**src/rtl/cache_fill_arbiter_pkg.sv**
```systemverilog
// Shared types and constants for the cache fill arbiter: state encoding,
// block geometry and default memory latency.
package cache_fill_arbiter_pkg;

  localparam int WORDS_PER_BLOCK = 8;
  localparam int MEM_LATENCY     = 4;
  localparam int BLOCK_OFFSET_W  = 4;
  localparam int ADDR_W          = 16;
  localparam int IDX_W           = 3;
  localparam int BASE_W          = ADDR_W - BLOCK_OFFSET_W;

  typedef enum logic [1:0] {
    IDLE   = 2'd0,
    FILL_D = 2'd1,
    FILL_I = 2'd2
  } fillState_t;

endpackage

```
**src/rtl/cache_fill_arbiter_if.sv**
```systemverilog
// Miss, memory-read and cache-fill signals between the arbiter (master side)
// and the caches/memory around it (slave side).
interface cache_fill_arbiter_if;
  import cache_fill_arbiter_pkg::*;

  logic              i_miss;
  logic [ADDR_W-1:0] i_miss_addr;
  logic              d_miss;
  logic [ADDR_W-1:0] d_miss_addr;
  logic              mem_data_valid;
  logic              mem_en;
  logic [ADDR_W-1:0] mem_addr;
  logic              i_fill_we;
  logic              d_fill_we;
  logic [IDX_W-1:0]  fill_idx;
  logic              i_tag_we;
  logic              d_tag_we;
  logic              i_stall;
  logic              d_stall;
  logic              busy;

  modport master (
    input  i_miss, i_miss_addr, d_miss, d_miss_addr, mem_data_valid,
    output mem_en, mem_addr, i_fill_we, d_fill_we, fill_idx,
           i_tag_we, d_tag_we, i_stall, d_stall, busy
  );

  modport slave (
    output i_miss, i_miss_addr, d_miss, d_miss_addr, mem_data_valid,
    input  mem_en, mem_addr, i_fill_we, d_fill_we, fill_idx,
           i_tag_we, d_tag_we, i_stall, d_stall, busy
  );

endinterface

```
**src/rtl/cache_fill_arbiter_fill_word_counter.sv**
```systemverilog
// Word-within-block counter with synchronous clear; tc flags the last word so
// the owner can stop issuing or finish the fill.
module fill_word_counter
  import cache_fill_arbiter_pkg::*;
(
  input  logic             clk,
  input  logic             rst_n,
  input  logic             en,
  input  logic             clr,
  output logic [IDX_W-1:0] cnt,
  output logic             tc
);

  always_ff @(posedge clk or negedge rst_n) begin
    if (!rst_n) begin
      cnt <= '0;
    end else if (clr) begin
      cnt <= '0;
    end else if (en) begin
      cnt <= cnt + 1'b1;
    end
  end

  assign tc = (cnt == '1);

endmodule

```
**src/rtl/cache_fill_arbiter.sv**
```systemverilog
// Cache fill arbiter: grants one I- or D-cache block refill at a time (D first),
// streams word reads to memory and steers returning words into the owning cache.
module cache_fill_arbiter #(
  parameter int WORDS_PER_BLOCK = cache_fill_arbiter_pkg::WORDS_PER_BLOCK,
  parameter int MEM_LATENCY     = cache_fill_arbiter_pkg::MEM_LATENCY
) (
  input  logic                 clk,
  input  logic                 rst_n,
  cache_fill_arbiter_if.master bus
);
  import cache_fill_arbiter_pkg::*;

  // state  | meaning
  // IDLE   | no fill in flight; arbitrate pending misses, D over I
  // FILL_D | D-cache block being requested and written
  // FILL_I | I-cache block being requested and written

  // Counters are fixed at 3 bits, so the block must be exactly eight words.
  if (WORDS_PER_BLOCK != (1 << IDX_W) || MEM_LATENCY < 1) begin : gParamCheck
    $error("cache_fill_arbiter: WORDS_PER_BLOCK must be %0d and MEM_LATENCY >= 1", 1 << IDX_W);
  end

  fillState_t        state;
  fillState_t        stateNext;
  logic [BASE_W-1:0] base;
  logic              issueDone;
  logic              filling;
  logic              issueEn;
  logic              recvEn;
  logic              issueTc;
  logic              recvTc;
  logic              grant;
  logic [IDX_W-1:0]  issueCnt;
  logic [IDX_W-1:0]  recvCnt;
  logic              unusedOffsets;

  assign filling = (state != IDLE);
  assign issueEn = filling && !issueDone;
  assign recvEn  = filling && bus.mem_data_valid;
  assign grant   = (state == IDLE) && (bus.d_miss || bus.i_miss);

  always_ff @(posedge clk or negedge rst_n) begin
    if (!rst_n) begin
      state <= IDLE;
    end else begin
      state <= stateNext;
    end
  end

  always_comb begin
    stateNext = state;
    case (state)
      IDLE: begin
        if (bus.d_miss) begin
          stateNext = FILL_D;
        end else if (bus.i_miss) begin
          stateNext = FILL_I;
        end
      end
      FILL_D, FILL_I: begin
        if (recvEn && recvTc) begin
          stateNext = IDLE;
        end
      end
      default: stateNext = IDLE;
    endcase
  end

  // issueDone stops mem_en after the last word while responses are still in flight.
  always_ff @(posedge clk or negedge rst_n) begin
    if (!rst_n) begin
      base      <= '0;
      issueDone <= 1'b0;
    end else begin
      if (grant) begin
        base <= bus.d_miss ? bus.d_miss_addr[ADDR_W-1:BLOCK_OFFSET_W]
                           : bus.i_miss_addr[ADDR_W-1:BLOCK_OFFSET_W];
      end
      if (!filling) begin
        issueDone <= 1'b0;
      end else if (issueEn && issueTc) begin
        issueDone <= 1'b1;
      end
    end
  end

  fill_word_counter uIssueCnt (
    .clk   (clk),
    .rst_n (rst_n),
    .en    (issueEn),
    .clr   (!filling),
    .cnt   (issueCnt),
    .tc    (issueTc)
  );

  fill_word_counter uRecvCnt (
    .clk   (clk),
    .rst_n (rst_n),
    .en    (recvEn),
    .clr   (!filling),
    .cnt   (recvCnt),
    .tc    (recvTc)
  );

  assign bus.mem_en    = issueEn;
  assign bus.mem_addr  = issueEn ? {base, issueCnt, 1'b0} : '0;
  assign bus.d_fill_we = (state == FILL_D) && bus.mem_data_valid;
  assign bus.i_fill_we = (state == FILL_I) && bus.mem_data_valid;
  assign bus.fill_idx  = recvCnt;
  assign bus.d_tag_we  = bus.d_fill_we && recvTc;
  assign bus.i_tag_we  = bus.i_fill_we && recvTc;
  assign bus.d_stall   = bus.d_miss || (state == FILL_D);
  assign bus.i_stall   = bus.i_miss || (state == FILL_I);
  assign bus.busy      = filling;

  // Byte offset within the block never affects the fill; the block always starts at word 0.
  assign unusedOffsets = ^{bus.i_miss_addr[BLOCK_OFFSET_W-1:0],
                           bus.d_miss_addr[BLOCK_OFFSET_W-1:0]};

endmodule

```
**src/flat_wrapper.sv**
```systemverilog
// flat-port wrapper written by rule: the top's interface ports become plain ports
module cache_fill_arbiter_flat import cache_fill_arbiter_pkg::*;
#(
  parameter int WORDS_PER_BLOCK = cache_fill_arbiter_pkg::WORDS_PER_BLOCK,
  parameter int MEM_LATENCY     = cache_fill_arbiter_pkg::MEM_LATENCY
)
  (clk, rst_n, bus_i_miss, bus_i_miss_addr, bus_d_miss, bus_d_miss_addr, bus_mem_data_valid, bus_mem_en, bus_mem_addr, bus_i_fill_we, bus_d_fill_we, bus_fill_idx, bus_i_tag_we, bus_d_tag_we, bus_i_stall, bus_d_stall, bus_busy);
  cache_fill_arbiter_if bus_i ();
  input  logic clk;
  input  logic rst_n;
  input wire logic [$bits(bus_i.i_miss)-1:0] bus_i_miss;
  input wire logic [$bits(bus_i.i_miss_addr)-1:0] bus_i_miss_addr;
  input wire logic [$bits(bus_i.d_miss)-1:0] bus_d_miss;
  input wire logic [$bits(bus_i.d_miss_addr)-1:0] bus_d_miss_addr;
  input wire logic [$bits(bus_i.mem_data_valid)-1:0] bus_mem_data_valid;
  output wire logic [$bits(bus_i.mem_en)-1:0] bus_mem_en;
  output wire logic [$bits(bus_i.mem_addr)-1:0] bus_mem_addr;
  output wire logic [$bits(bus_i.i_fill_we)-1:0] bus_i_fill_we;
  output wire logic [$bits(bus_i.d_fill_we)-1:0] bus_d_fill_we;
  output wire logic [$bits(bus_i.fill_idx)-1:0] bus_fill_idx;
  output wire logic [$bits(bus_i.i_tag_we)-1:0] bus_i_tag_we;
  output wire logic [$bits(bus_i.d_tag_we)-1:0] bus_d_tag_we;
  output wire logic [$bits(bus_i.i_stall)-1:0] bus_i_stall;
  output wire logic [$bits(bus_i.d_stall)-1:0] bus_d_stall;
  output wire logic [$bits(bus_i.busy)-1:0] bus_busy;
  assign bus_i.i_miss = bus_i_miss;
  assign bus_i.i_miss_addr = bus_i_miss_addr;
  assign bus_i.d_miss = bus_d_miss;
  assign bus_i.d_miss_addr = bus_d_miss_addr;
  assign bus_i.mem_data_valid = bus_mem_data_valid;
  assign bus_mem_en = bus_i.mem_en;
  assign bus_mem_addr = bus_i.mem_addr;
  assign bus_i_fill_we = bus_i.i_fill_we;
  assign bus_d_fill_we = bus_i.d_fill_we;
  assign bus_fill_idx = bus_i.fill_idx;
  assign bus_i_tag_we = bus_i.i_tag_we;
  assign bus_d_tag_we = bus_i.d_tag_we;
  assign bus_i_stall = bus_i.i_stall;
  assign bus_d_stall = bus_i.d_stall;
  assign bus_busy = bus_i.busy;
  cache_fill_arbiter #(.WORDS_PER_BLOCK(WORDS_PER_BLOCK), .MEM_LATENCY(MEM_LATENCY)) u_core (.clk(clk), .rst_n(rst_n), .bus(bus_i));
endmodule
```
**config.mk**
```make
export PLATFORM = ihp-sg13g2
export DESIGN_NAME = cache_fill_arbiter_flat
export DESIGN_NICKNAME = d
export VERILOG_FILES = /design/src/rtl/cache_fill_arbiter_pkg.sv /design/src/rtl/cache_fill_arbiter_if.sv /design/src/rtl/cache_fill_arbiter_fill_word_counter.sv /design/src/rtl/cache_fill_arbiter.sv /design/src/flat_wrapper.sv
export SDC_FILE = /design/constraint.sdc
export NUM_CORES = 1
export LEC_CHECK = 0
export BUFFER_PORTS_ARGS = -buffer_cell sg13g2_buf_1
export CORE_AREA = 35 35 103 106
export CTS_CLUSTER_SIZE = 8
export DETAILED_ROUTE_END_ITERATION = 6
export DIE_AREA = 0 0 138 141
export GPL_ROUTABILITY_DRIVEN = 1
export GPL_TIMING_DRIVEN = 0
export PLACE_DENSITY = 0.78
export SYNTH_ARGS = -nofsm -noshare
export SYNTH_HDL_FRONTEND = slang
export SYNTH_SLANG_ARGS = --single-unit
```
**constraint.sdc**
```tcl
create_clock -name clk -period 1.2 [get_ports clk]
set_clock_uncertainty 0.15 [all_clocks]
set_input_delay 0.06 -clock clk [delete_from_list [all_inputs] [get_ports clk]]
set_output_delay 0.06 -clock clk [all_outputs]
set_load 0.02 [all_outputs]
```
---- Word-level counts from Yosys, hierarchy flattened ----
Index checks and enable logic that the tools add are counted.
word-level totals
  input bits .............................. 37
  register bits ........................... 21
  word-level logic and storage cells ...... 45
  output and inout port bits .............. 27
operators by class
  add/subtract/negate cells ............... 2
  reductions and logical operators ........ 17
  equal/unequal tests ..................... 9
  mux-type cells .......................... 12
operators by type and width
  kind                 number
  $mux 16              1
  $mux 12              1
  $mux 3               4
  $logic_and 1x1->1    9
  $add 3x1->3 const B  2
  $eq 3x3->1 const B   2
  $mux 2               3
  $ne 2x2->1 const B   3
  $pmux 2 s2           1
  $logic_or 1x1->1     3
  $ne 3x3->1 const B   1
  $eq 2x1->1 const B   1
  $eq 2x2->1 const B   1
  $logic_not 2->1      1
  $mux 1               2
  $ne 2x1->1 const B   1
  $reduce_and 2->1     1
  $reduce_bool 2->1    1
  $reduce_or 2->1      1
  $logic_not 1->1      1

---- Depth between registers and ports, before layout ----
Gate-level depths: netlist of run 1.
  word-level depth ........................ 5
  gate-level depth with buffers ........... 5
  depth with buffers taken out ............ 3

---- Modules after synthesis ----
Synthesis of run 1 repeated with hierarchy kept, for this count alone.
unflattened totals
  cell total of the unflattened synthesis .. 107
  area total of the unflattened synthesis .. 2,055.7 sq um
modules (own cells, without submodules)
  module              sequential area each (sq um)  times used  cells an instance  area each (sq um)
  cache_fill_arbiter  734.8                         1           83                 1,573.0
  fill_word_counter   147.0                         2           12                 241.3

---- Worst setup path before layout of run 1 ----
OpenSTA, ideal clock, no wires.
  kind .................................... reg-to-reg
  start point ............................. reg u_core.state[0]
  end point ............................... reg u_core.base[0]
  setup time .............................. 0.118 ns
  clock period less this slack ............ 1.006 ns
  slack ................................... 0.194 ns
  data arrival time ....................... 0.738 ns
  data required time ...................... 0.932 ns
  cell stages (with the launch flop) ...... 5
  path buffers ............................ 1
  path through ............................ dfrbpq_1 -> nor2_2 -> o21ai_1 -> buf_4 -> mux2_1
on the way
  word-level cells in the longest chain between the ends .. 2
ends and longest elaborated chain
  what                      line                      text
  start: declaration        cache_fill_arbiter.sv:23  fillState_t state;
  start signal: assignment  cache_fill_arbiter.sv:46  state <= stateNext;
  $logic_not 2->1           cache_fill_arbiter.sv:40  assign grant = (state == IDLE) && (bus.d_miss || bus.i_miss);
  $logic_and 1x1->1         cache_fill_arbiter.sv:40
  end signal: assignment    cache_fill_arbiter.sv:76  base <= bus.d_miss ? bus.d_miss_addr[ADDR_W-1:BLOCK_OFFSET_W]
  end: declaration          cache_fill_arbiter.sv:25  logic [BASE_W-1:0] base;
Every way passes these cells.
A chain may end at the register's enable or synchronous reset.

---- Final worst setup path of run 1 ----
  start point ............................. reg u_core.state[1]
  end point ............................... out bus_mem_addr[11]
on the way
  word-level cells in the longest chain between the ends .. 3
ends and longest elaborated chain
  what               line                       text
  $reduce_bool 2->1  cache_fill_arbiter.sv:37   assign filling = (state != IDLE);
  $logic_and 1x1->1  cache_fill_arbiter.sv:38   assign issueEn = filling && !issueDone;
  $mux 16            cache_fill_arbiter.sv:106  assign bus.mem_addr = issueEn ? {base, issueCnt, 1'b0} : '0;
  end: declaration   flat_wrapper.sv:17         output wire logic [$bits(bus_i.mem_addr)-1:0] bus_mem_addr;
Every way passes these cells.

==> results of run 1 <==
[layer usage]
metal	up-vias	share of wire (%)	GRT usage (%)
Metal4	0	1.3	0
Metal3	17	39	5.83
Metal5	-	0	0
Metal2	481	60	10.1
Metal1	552	-	-
[registers in the layout, indices dropped and copies added (netlist names)]
signal                count
u_core.base              12
u_core.uIssueCnt.cnt      3
u_core.uRecvCnt.cnt       3
u_core.state              2
u_core.issueDone          1
[worst max-delay path, stage by stage, from the launching register on]
cell and delay, ps:
dfrbpq_2 210, nor2_2 50, buf_8 80, nor2_2 70, buf_2 130, and2_1 120, buf_2 110
[repair_timing]
item / CTS / global route
endpoints found under the setup margin: 24 / 17
hold buffers: 10 / 8
pin swaps: 1 / 3
hold endpoints to repair: 7 / 7
cloned: 0 / 0
resized for setup: 18 / 13
setup buffers: 3 / 5
[final cells by class]
class / count / area, µm²
buffer: 5 / 68.9
clock buffer: 5 / 45.4
clock inverter: 3 / 16.3
fill: 214 / 1590
inverter: 3 / 16.3
multi-input combinational: 75 / 924
sequential: 21 / 1030
tie: 1 / 7.26
timing repair buffer: 86 / 907
[synth_stat cells, types with 3 or more instances]
library cell  number  area, µm²
inv_1              3       16.3
nor2_1            11       79.8
xor2_1             3       43.5
and2_1            15        136
mux2_1            24        435
nand2b_1           4       36.3
dfrbpq_1          21       1030
[how the worst min path moves through the flow]
stage | startpoint | endpoint | slack (ps) | cells past startpoint
6_report | bus_d_miss_addr[9] | u_core.base[5] | -7 | 3
5_1_grt | bus_d_miss_addr[9] | u_core.base[5] | -30 | 3
4_1_cts | bus_i_miss_addr[12] | u_core.base[8] | 0.4 | 3
3_5_place_dp | bus_i_miss | u_core.state[1] | 140 | 3
3_3_place_gp | bus_i_miss | u_core.state[1] | 120 | 3
2_1_floorplan | rst_n | u_core.base[0] | 7 | 0
[logic make-up (layout without fill, tap and decap cells)]
logic type,after synthesis,after routing,synth area share [%]
simple gates,42,42,18.6
mux,24,24,21.5
flops,21,21,50.8
buf+inv,8,102,3.40
xor+xnor,5,5,3.58
compound gates,4,4,1.79
other cells,1,1,0.358
[power breakdown]
| part | switching [mW] | internal [mW] |
|---|---|---|
| registers | 0.162 | 1.41 |
| clock network | 0.156 | 0.0909 |
| logic | 0.739 | 0.861 |
| total | 1.06 | 2.36 |
[metrics by stage]
stage               hold WS [ps]  TNS, ps  utilization [%]  total power [mW]  std cells
global route               -27.2     -403             65.5              3.60        199
detailed placement           142    -3110             53.5              2.83        165
finish                     -6.93        0             65.5              3.42        199
floorplan                   7.01        0                -              2.38        105
CTS                        0.395        0             60.1              3.21        186
global placement             119        0             52.4              2.76        158
==> results by group, run 1 <==
Global routing
  • Total congestion overflow: 0
  • First-pass GRT wire length: 8000 µm
  • GR Util All Layers: 3.86%
  • Initial antenna violation count: 0
  • Largest net degree at the start of global routing: 9
  • Vias in the first global route: 1060

STA
  • Hold WS: -6.93 ps
  • Slew HR: between 90% and 100%
  • Fin worst setup slack: 22.5 ps
  • Tmin final: 1180 ps
  • Fmax: approximately 850 MHz
  • Fin crit share: 98.1%
  • Slew @ Worst Pin: 238 ps
  • Max-fanout violation count: 0
  • Fin. max-slew vios: 0
  • Hold Violations, Final: 2
  • Final setup fails: 0
  • RSZ-0062 raised after global routing: true

Worst setup path
  • Setup crit start kind: flip-flop
  • WS Path Type: flip-flop to output pin
  • R2r endpoint: u_core.base[0]
  • CP Max Fanout: 6
  • Critical Path RT: 990 ps
  • Flop2flop setup slack: around 30 ps
  • Critical Path Source: u_core.state[1]
  • Worst r2r src: u_core.state[1]
  • Crit. End Element: output pin
  • Worst reg2reg path depth: 6
  • Critical Path AT: 970 ps
  • CP endpoint: bus_mem_addr[11]

Drt
  • Post-Route WL: 6040 µm
  • Number of DRC markers in iteration 0: 52
  • Vias: ~1.1k
  • Metal3 WL: 2330 µm
  • Drt first pass iters: 4
  • Routed Metal2 length: 3620 µm
  • WL/cell: 30.3 µm
  • Drt drc: 0
  • WL Metal4: around 80 µm
  • Vias/cell: 5.28
  • Antenna-violating nets left: 0

Floorplanning
  • Die ar.: 19500 µm²
  • Die X-Extent: 138 µm
  • Die height: 141 µm
  • # rows: 18
  • # Taps: 0
  • # IOs: 64
  • Core area: 4600 µm²
  • Initial Util: 44.0%

Yosys
  • Avg Inst Size Synth: 19.3 µm²
  • Synth cell types: 22
  • Syn Nets: around 140
  • Top_reg_cell synth: dfrbpq_1
  • Cells after synthesis: 105
  • Synth Cell Area: slightly above 2000 µm²
  • Yosys warns: 1
  • Number of synthesized register bits: 21
  • Seq/Total Area, Yosys: 50.8%

Layout
  • Area growth syn-to-layout: 48.9%
  • Ant diodes: 0
  • Commonest non-fill, non-tap cell in the layout: buf_1
  • Nets: between 200 and 250
  • Design area: 3020 µm²
  • Fraction of layout instances using a drive strength above 1: 16.6%
  • Commonest cells after routing, fill and taps aside: 50 x buf_1, 24 x mux2_1, 20 x buf_2

Run
  • Maximum capacitance violations: 0

Clock tree
  • CTS Buf Count: 5
  • CTS Sinks: 21
  • CTS tree: done
  • Worst-path clk slew: 70 ps
  • Clock insertion delay at the later pin of the skew report: about 200 ps
  • Root buf cell: buf_2
  • CTS Buffer Depth: 2
  • H-tree Lvls: 2

Pwr
  • Max VDD drop: roughly 6.0 mV
  • Power density over cell area: 1130 nW/µm²
  • Leakage: 127 nW

Place
  • Post-DP Area: 2460 µm²
  • HPWL after DPL: 4610 µm
  • Gpl congestion: 0.553
  • Dpl ws: -253 ps
  • Number of port buffers: 53

Status
  • Status: finished with violations
  • Failing checks: negative hold slack

Min path
  • HP Class: input pin to flip-flop
(Power assumes the default switching activity.)
==> run 2: changes to the inputs <==
--- a/config.mk
+++ b/config.mk
@@ -6,13 +6,14 @@
 export NUM_CORES = 1
 export LEC_CHECK = 0
 export BUFFER_PORTS_ARGS = -buffer_cell sg13g2_buf_1
-export CORE_AREA = 35 35 103 106
+export CORE_AREA = 35 35 104 107
 export CTS_CLUSTER_SIZE = 8
 export DETAILED_ROUTE_END_ITERATION = 6
-export DIE_AREA = 0 0 138 141
+export DIE_AREA = 0 0 139 142
 export GPL_ROUTABILITY_DRIVEN = 1
 export GPL_TIMING_DRIVEN = 0
-export PLACE_DENSITY = 0.78
+export PLACE_DENSITY = 0.76
 export SYNTH_ARGS = -nofsm -noshare
 export SYNTH_HDL_FRONTEND = slang
+export SYNTH_HIERARCHICAL = 1
 export SYNTH_SLANG_ARGS = --single-unit
==> run 2 against run 1 <==
  * The flow finishes with violations (negative setup slack)
  * Critical path type is now input pin to flip-flop
  * Sequential power about the same
  * Combinational power increased by 11%
  * Largest power group unchanged
  * Register-to-register slack better by 20 ps
  * Critical path depth fell by 1
  * Maximum frequency fell by 2.2%
  * Largest cell class is now buffers
  * Global-route usage up 0.48 points
  * Flip-flop and latch count unchanged
  * Synthesized cell count rose by 1.9%
  * Cell area rose by 5.3%
  * Setup slack got worse by 27 ps
  * Total power is 5.5% higher
==> results by group, run 2 <==
Status
  • Failing checks: negative setup slack
  • Status: finished with violations

Drt
  • Vias/cell: 5.33 (+1.1%)
  • Antenna-violating nets left: 0 (unchanged)
  • Drt drc: 0 (unchanged)
  • Number of DRC markers in iteration 0: 72 (+38%)
  • WL/cell: 31.5 µm (+4.0%)
  • Post-Route WL: 6530 µm (+8.2%)
  • Drt first pass iters: 4 (unchanged)
  • Vias: 1104 (+5.1%)

Global routing
  • Initial antenna violation count: 0 (unchanged)
  • First-pass GRT wire length: 8910 µm (+11%)
  • Total congestion overflow: 0 (unchanged)
  • Largest net degree at the start of global routing: 9 (unchanged)
  • GR Util All Layers: 4.34% (+0.48 points)
  • Vias in the first global route: 1076 (+1.5%)

Floorplanning
  • Initial Util: 44.0% (about the same)
  • # rows: 18 (unchanged)
  • Die height: 142 µm (+0.71%)
  • # IOs: 64 (unchanged)
  • Die X-Extent: 139 µm (+0.72%)
  • Core area: 4670 µm² (+1.4%)
  • Die ar.: 19700 µm² (+1.4%)
  • # Taps: 0 (unchanged)

Place
  • Gpl congestion: 0.528 (-4.6%)
  • Placed insts: 168 (+1.8%)
  • Number of port buffers: 53 (unchanged)
  • HPWL after DPL: 4580 µm (-0.71%)

Pwr
  • Max VDD drop: 15.1 mV (+150%)
  • Leakage: 125 nW (-1.0%)
  • Total power: 3.61 mW (+5.5%)
  • Combinational share of power: 49.1% (+2.3 points)
  • Clock Power Share: 6.9% (-0.3 points)
  • Int Power: 2.49 mW (+5.2%)
  • Part of the power in registers: 44.0% (-2.0 points)
  • Power density over cell area: 1140 nW/µm² (+0.20%)
  • Sw Share: 31.1% (+0.18 points)
  • Switch Pwr: 1.12 mW (+6.1%)

Worst setup path
  • Critical Path Source: bus_d_miss_addr[14]
  • WS Path Type: input pin to flip-flop
  • Critical Path RT: 1140 ps (+150 ps)
  • CP endpoint: u_core/base[10]
  • Crit. End Element: flip-flop
  • Flop2flop setup slack: 50 ps (+20 ps)
  • Worst reg2reg path depth: 8 (+2)
  • Setup crit start kind: input pin
  • Worst r2r src: u_core/state[1]
  • R2r endpoint: u_core/uIssueCnt/cnt[1]
  • CP Max Fanout: 1 (-5)
  • Critical Path AT: 1140 ps (+170 ps)

Clock tree
  • CTS Sinks: 21 (unchanged)
  • Root buf cell: buf_2
  • CTS Buf Count: 5 (unchanged)
  • CTS Buffer Depth: 2 (unchanged)
  • Worst-path clk slew: 70 ps (about the same)
  • Clock insertion delay at the later pin of the skew report: 200 ps (about the same)
  • CTS tree: done
  • H-tree Lvls: 2 (unchanged)

Layout
  • Fraction of layout instances using a drive strength above 1: 16.4% (-0.16 points)
  • Commonest non-fill, non-tap cell in the layout: buf_1
  • Nets: 243 (+3.4%)
  • Area growth syn-to-layout: 54.5%
  • Non-filler cells, final: 207 (+4.0%)
  • Post-layout util: 68.0% (+2.5 points)
  • Top flop regs: u_core/base (12), u_core/uIssueCnt/cnt (3), u_core/uRecvCnt/cnt (3)
  • Commonest cells after routing, fill and taps aside: 55 x buf_1, 22 x dlygate4sd3_1, 22 x mux2_1
  • Reg with most FFs: u_core/base
  • Max reg flops: 12 (unchanged)
  • Fill count: 207 (-3.3%)
  • Ant diodes: 0 (unchanged)

STA
  • Hold WS: 24.8 ps (+31.7 ps)
  • Slew HR: 90.7% (+0.15 points)
  • Fmax: 830 MHz (-2.2%)
  • Slew @ Worst Pin: 234 ps (-3.74 ps)
  • RSZ-0062 raised after global routing: true
  • Fin crit share: 100% (+2.2 points)
  • Sum of negative setup slack: -4.21 ps (-4.21 ps)
  • Fin. max-slew vios: 0 (unchanged)
  • Fin worst setup slack: -4.21 ps (-26.7 ps)
  • Tmin final: 1200 ps (+26.7 ps)
  • Max-fanout violation count: 0 (unchanged)
  • Hold Violations, Final: 0 (-2)
  • Final setup fails: 1 (+1)

Yosys
  • Synth Cell Area: 2060 µm² (+1.4%)
  • Cells after synthesis: 107 (+1.9%)
  • Number of synthesized register bits: 21 (unchanged)
  • Synth cell types: 18 (-18%)
  • Top-count cell post-synth: mux2_1
  • Top cells by area, synth: dfrbpq_1 50%, mux2_1 19%, and2_1 6.6%
  • Avg Inst Size Synth: 19.2 µm² (-0.46%)
  • Top_reg_cell synth: dfrbpq_1
  • Yosys top cell area share: 50.0% (-0.72 points)
  • Leading area contributor after synthesis: dfrbpq_1
  • Syn Nets: 144 (+1.4%)
  • Post-synth top cells: 22 x mux2_1, 21 x dfrbpq_1, 16 x nor2_1, 15 x and2_1
  • Seq/Total Area, Yosys: 50.0% (-0.72 points)
  • Yosys warns: 6 (+5)

Min path
  • Hold Crit Depth: 3 (unchanged)
  • HP Class: input pin to flip-flop

Run
  • Maximum capacitance violations: 0 (unchanged)
## run 2: how the worst min path moves through the flow
| stage | start | to | slack, ps |
|---|---|---|---|
| after global placement | bus_i_miss | u_core/state[1] | 130 |
| after global routing | bus_d_miss_addr[12] | u_core/base[8] | 5 |
| after detailed placement | bus_i_miss | u_core/state[1] | 130 |
| final | bus_i_miss_addr[10] | u_core/base[6] | 20 |
| after CTS | bus_d_miss_addr[10] | u_core/base[6] | 20 |
| after floorplan | rst_n | u_core/base[0] | 7 |
## run 2: logic make-up after synthesis
logic type	after synthesis	share of synthesized area, %
and+or+nand+nor	45	18.7
muxes	24	21.4
DFF	21	50.0
buffers and inverters	7	3.88
xor gates and xnor gates	6	4.24
AOI/OAI and AO/OA	3	1.41
other	1	0.353
## run 2: area by class of cell
cell class / count / area [µm²] / area share [%]
Tie cell: 1 / 7.26 / 0.228
Multi-Input combinational cell: 78 / 943 / 29.7
Inverter: 2 / 10.9 / 0.343
Timing Repair Buffer: 92 / 1050 / 33.0
Buffer: 5 / 70.8 / 2.23
Sequential cell: 21 / 1030 / 32.6
Clock buffer: 5 / 45.4 / 1.43
Clock inverter: 3 / 16.3 / 0.514
## run 2: layer usage
| layer | track usage [%] | vias up | wire [µm] |
|---|---|---|---|
| Metal1 | - | 564 | - |
| Metal2 | 12.5 | 509 | 3990 |
| Metal3 | 5.51 | 31 | 2290 |
| Metal4 | 0.205 | 0 | 246 |
| Metal5 | 0 | - | 0 |
## run 2: stage by stage
stage	worst slack (ps)	cell area, µm²
global placement	-34.3	2440
floorplan	65.9	2060
global route	-55.3	3180
detailed placement	-258	2500
finish	-4.21	3180
CTS	1.52	3020
## run 2: repair_timing
action / in CTS / in global routing
setup endpoints to repair: 30 / 26
setup buffers: 4 / 5
pin swaps: 3 / 1
hold buffers: 22 / 0
cloned: 0 / 0
endpoints found under the hold margin: 12 / 0
gates resized for setup: 20 / 16
## run 2: critical path, stage by stage
cell	delay [ps]
dlygate4sd3_1	370
buf_1	80
mux2_1	130
dlygate4sd3_1	390
mux2_1	110
## run 2: power groups by stage
stage          logic, mW  registers, mW  clock network [mW]
6_report            1.77           1.59               0.248
3_3_place_gp        1.21           1.58                   0
3_5_place_dp        1.27           1.59                   0
5_1_grt             1.89           1.61               0.275
2_1_floorplan      0.843           1.57                   0
4_1_cts             1.49           1.56               0.250
==> run 3: changes to the inputs <==
==> constraint.sdc (replaced) <==
create_clock -name clk -period 1.2 [get_ports clk]
set_clock_uncertainty 0.15 [all_clocks]
set_input_delay 0.18 -clock clk [delete_from_list [all_inputs] [get_ports clk]]
set_output_delay 0.18 -clock clk [all_outputs]
set_load 0.02 [all_outputs]
==> run 3 against run 2 <==
  * The run still ends with negative setup slack unresolved
  * Cell count shrank 5.8%
  * Die area is the same
  * Clock power is essentially flat
  * Global-route usage shrank 0.42 points
  * Non-clock buffer count shrank 12
  * Setup slack lost 54 ps
  * Largest power group unchanged
  * Utilization grew 0.43 points
  * Sequential power is essentially flat
  * Sequential share of layout area shrank 0.090 points
  * Hold slack gained 30 ps
  * Combinational power grew 27%
  * Routed wire length shrank 8.6%
==> results by group, run 3 (synthesis gave the netlist of run 2 again) <==
Status
  • Status: finished with violations
  • Failing checks: negative setup slack

Floorplanning
  • Die X-Extent: 139 µm (unchanged)
  • Die ar.: 19700 µm² (unchanged)
  • # IOs: 64 (unchanged)
  • # Taps: 0 (unchanged)
  • Core area: 4670 µm² (unchanged)
  • Initial Util: 44.0% (unchanged)
  • # rows: 18 (unchanged)
  • Die height: 142 µm (unchanged)

Drt
  • Drt first pass iters: 4 (unchanged)
  • Antenna-violating nets left: 0 (unchanged)
  • Number of DRC markers in iteration 0: 57 (-21%)
  • Drt drc: 0 (unchanged)
  • WL/cell: 30.6 µm (-3.0%)
  • Vias/cell: 5.16 (-3.2%)
  • Vias: 1007 (-8.8%)
  • Post-Route WL: 5970 µm (-8.6%)

Worst setup path
  • Setup crit start kind: flip-flop
  • Critical Path RT: 870 ps (-270 ps)
  • Worst reg2reg path depth: 8 (unchanged)
  • R2r endpoint: u_core/uRecvCnt/cnt[2]
  • WS Path Type: flip-flop to output pin
  • CP Max Fanout: 7 (+6)
  • Critical Path AT: 930 ps (-210 ps)
  • Crit. End Element: output pin
  • Worst r2r src: u_core/state[0]
  • Flop2flop setup slack: 40 ps (about the same)

Layout
  • Commonest cells after routing, fill and taps aside: 49 x buf_1, 27 x buf_8, 22 x mux2_1
  • Post-layout util: 68.5% (+0.43 points)
  • Reg with most FFs: u_core/base
  • Area growth syn-to-layout: 55.5%
  • Ant diodes: 0 (unchanged)
  • Max reg flops: 12 (unchanged)
  • Nets: 231 (-4.9%)
  • Top flop regs: u_core/base (12), u_core/uIssueCnt/cnt (3), u_core/uRecvCnt/cnt (3)
  • Commonest non-fill, non-tap cell in the layout: buf_1
  • Fraction of layout instances using a drive strength above 1: 29.7% (+13 points)

Min path
  • HP Class: input pin to flip-flop
  • Hold path start: bus_i_miss
  • Hold Crit Depth: 3 (unchanged)
  • WHS Endpoint: u_core/state[1]

Place
  • HPWL after DPL: 4580 µm (unchanged)
  • Dpl ws: -292 ps (-33.1 ps)
  • Number of port buffers: 53 (unchanged)
  • Gpl congestion: 0.528 (unchanged)

Clock tree
  • Clock insertion delay at the later pin of the skew report: 200 ps (about the same)
  • Root buf cell: buf_2
  • Number of hold buffers added after cts: 0 (-100%)
  • Worst-path clk slew: 70 ps (about the same)
  • CTS Buffer Depth: 2 (unchanged)
  • H-tree Lvls: 2 (unchanged)
  • CTS tree: done
  • CTS Sinks: 21 (unchanged)
  • CTS Buf Count: 5 (unchanged)

STA
  • Fin. max-slew vios: 0 (unchanged)
  • Hold Violations, Final: 0 (unchanged)
  • Max-fanout violation count: 0 (unchanged)
  • Tmin final: 1260 ps (+54.5 ps)
  • Fin crit share: 105% (+4.5 points)
  • Final setup fails: 17 (+16)
  • Fin worst setup slack: -58.7 ps (-54.5 ps)
  • RSZ-0062 raised after global routing: true
  • Fmax: 794 MHz (-4.3%)
  • Slew HR: 90.4% (-0.24 points)
  • Slew @ Worst Pin: 240 ps (+6.08 ps)

Pwr
  • Leakage: 127 nW (+1.5%)
  • Max VDD drop: 33.6 mV (+120%)
  • Power density over cell area: 1270 nW/µm² (+12%)

Run
  • Maximum capacitance violations: 0 (unchanged)

Global routing
  • Initial antenna violation count: 0 (unchanged)
  • Total congestion overflow: 0 (unchanged)
  • Vias in the first global route: 947 (-12%)
  • Largest net degree at the start of global routing: 9 (unchanged)
  • First-pass GRT wire length: 7980 µm (-10%)
  • GR Util All Layers: 3.92% (-0.42 points)
-- run 3: cell count changes in the layout (fill, tap and decap cells not counted), moves of 2 or more --
cell	change
nor2_2	+3
buf_8	+15
nor2_1	-3
dfrbpq_1	-2
dlygate4sd3_1	-22
nand2b_2	+2
dfrbpq_2	+2
buf_1	-6
nand2b_1	-2
-- run 3: area by class of cell --
class                           count  area (µm²)
Clock buffer                        5        45.4
Sequential cell                    21        1040
Fill cell                         208        1470
Clock inverter                      3        16.3
Timing Repair Buffer               80        1040
Multi-Input combinational cell     78         967
Tie cell                            1        7.26
Inverter                            2        12.7
Buffer                              5        70.8
-- run 3: timing repair --
| action | 4_1_cts | 5_1_grt |
|---|---|---|
| gates resized for setup | 56 | 24 |
| endpoints found under the setup margin | 33 | 34 |
| setup buffers | 11 | 10 |
| pin swaps | 8 | 7 |
-- run 3: worst max path at each step --
| stage | from | to | slack, ps | cells after the start |
|---|---|---|---|---|
| 6_report | u_core/state[0] | bus_mem_addr[10] | -60 | 6 |
| 5_1_grt | u_core/state[0] | bus_mem_addr[6] | -110 | 6 |
| 4_1_cts | u_core/state[1] | bus_mem_addr[10] | -110 | 7 |
| 3_5_place_dp | u_core/state[0] | bus_mem_addr[5] | -290 | 7 |
| 3_3_place_gp | u_core/state[0] | bus_mem_addr[6] | -70 | 5 |
| 2_1_floorplan | u_core/state[0] | u_core/uIssueCnt/cnt[2] | 70 | 6 |
-- run 3: critical path: stages, from the launching register on --
cell and delay [ps]:
dfrbpq_2 200, nor2_2 100, nor2_2 60, buf_2 100, buf_8 90, and2_1 90
buf_8 80
-- run 3: through the flow --
step,instances,hold WS [ps],area (µm²),setup TNS [ps],power (mW)
3_3_place_gp,160,158,2440,-617,2.79
3_5_place_dp,168,158,2500,-4940,2.86
2_1_floorplan,107,127,2060,0,2.41
5_1_grt,195,35.0,3200,-1760,4.23
4_1_cts,187,33.2,2990,-1310,3.84
6_report,195,54.4,3200,-666,4.06
-- run 3: metal layers --
layer   part of all wire [%]  global-route usage [%]  vias up  routed length, µm
Metal1                     -                       -      541                  -
Metal5                     0                       0        -                  0
Metal3                    34                    5.03       12               2050
Metal4                   1.3                       0        0                 78
Metal2                    64                    11.4      454               3840
-- run 3: power by group --
part	switching, mW	total (mW)	internal, mW
clock	0.155	0.246	0.0908
sequential	0.136	1.56	1.43
combinational	0.864	2.25	1.39
total	1.16	4.06	2.90
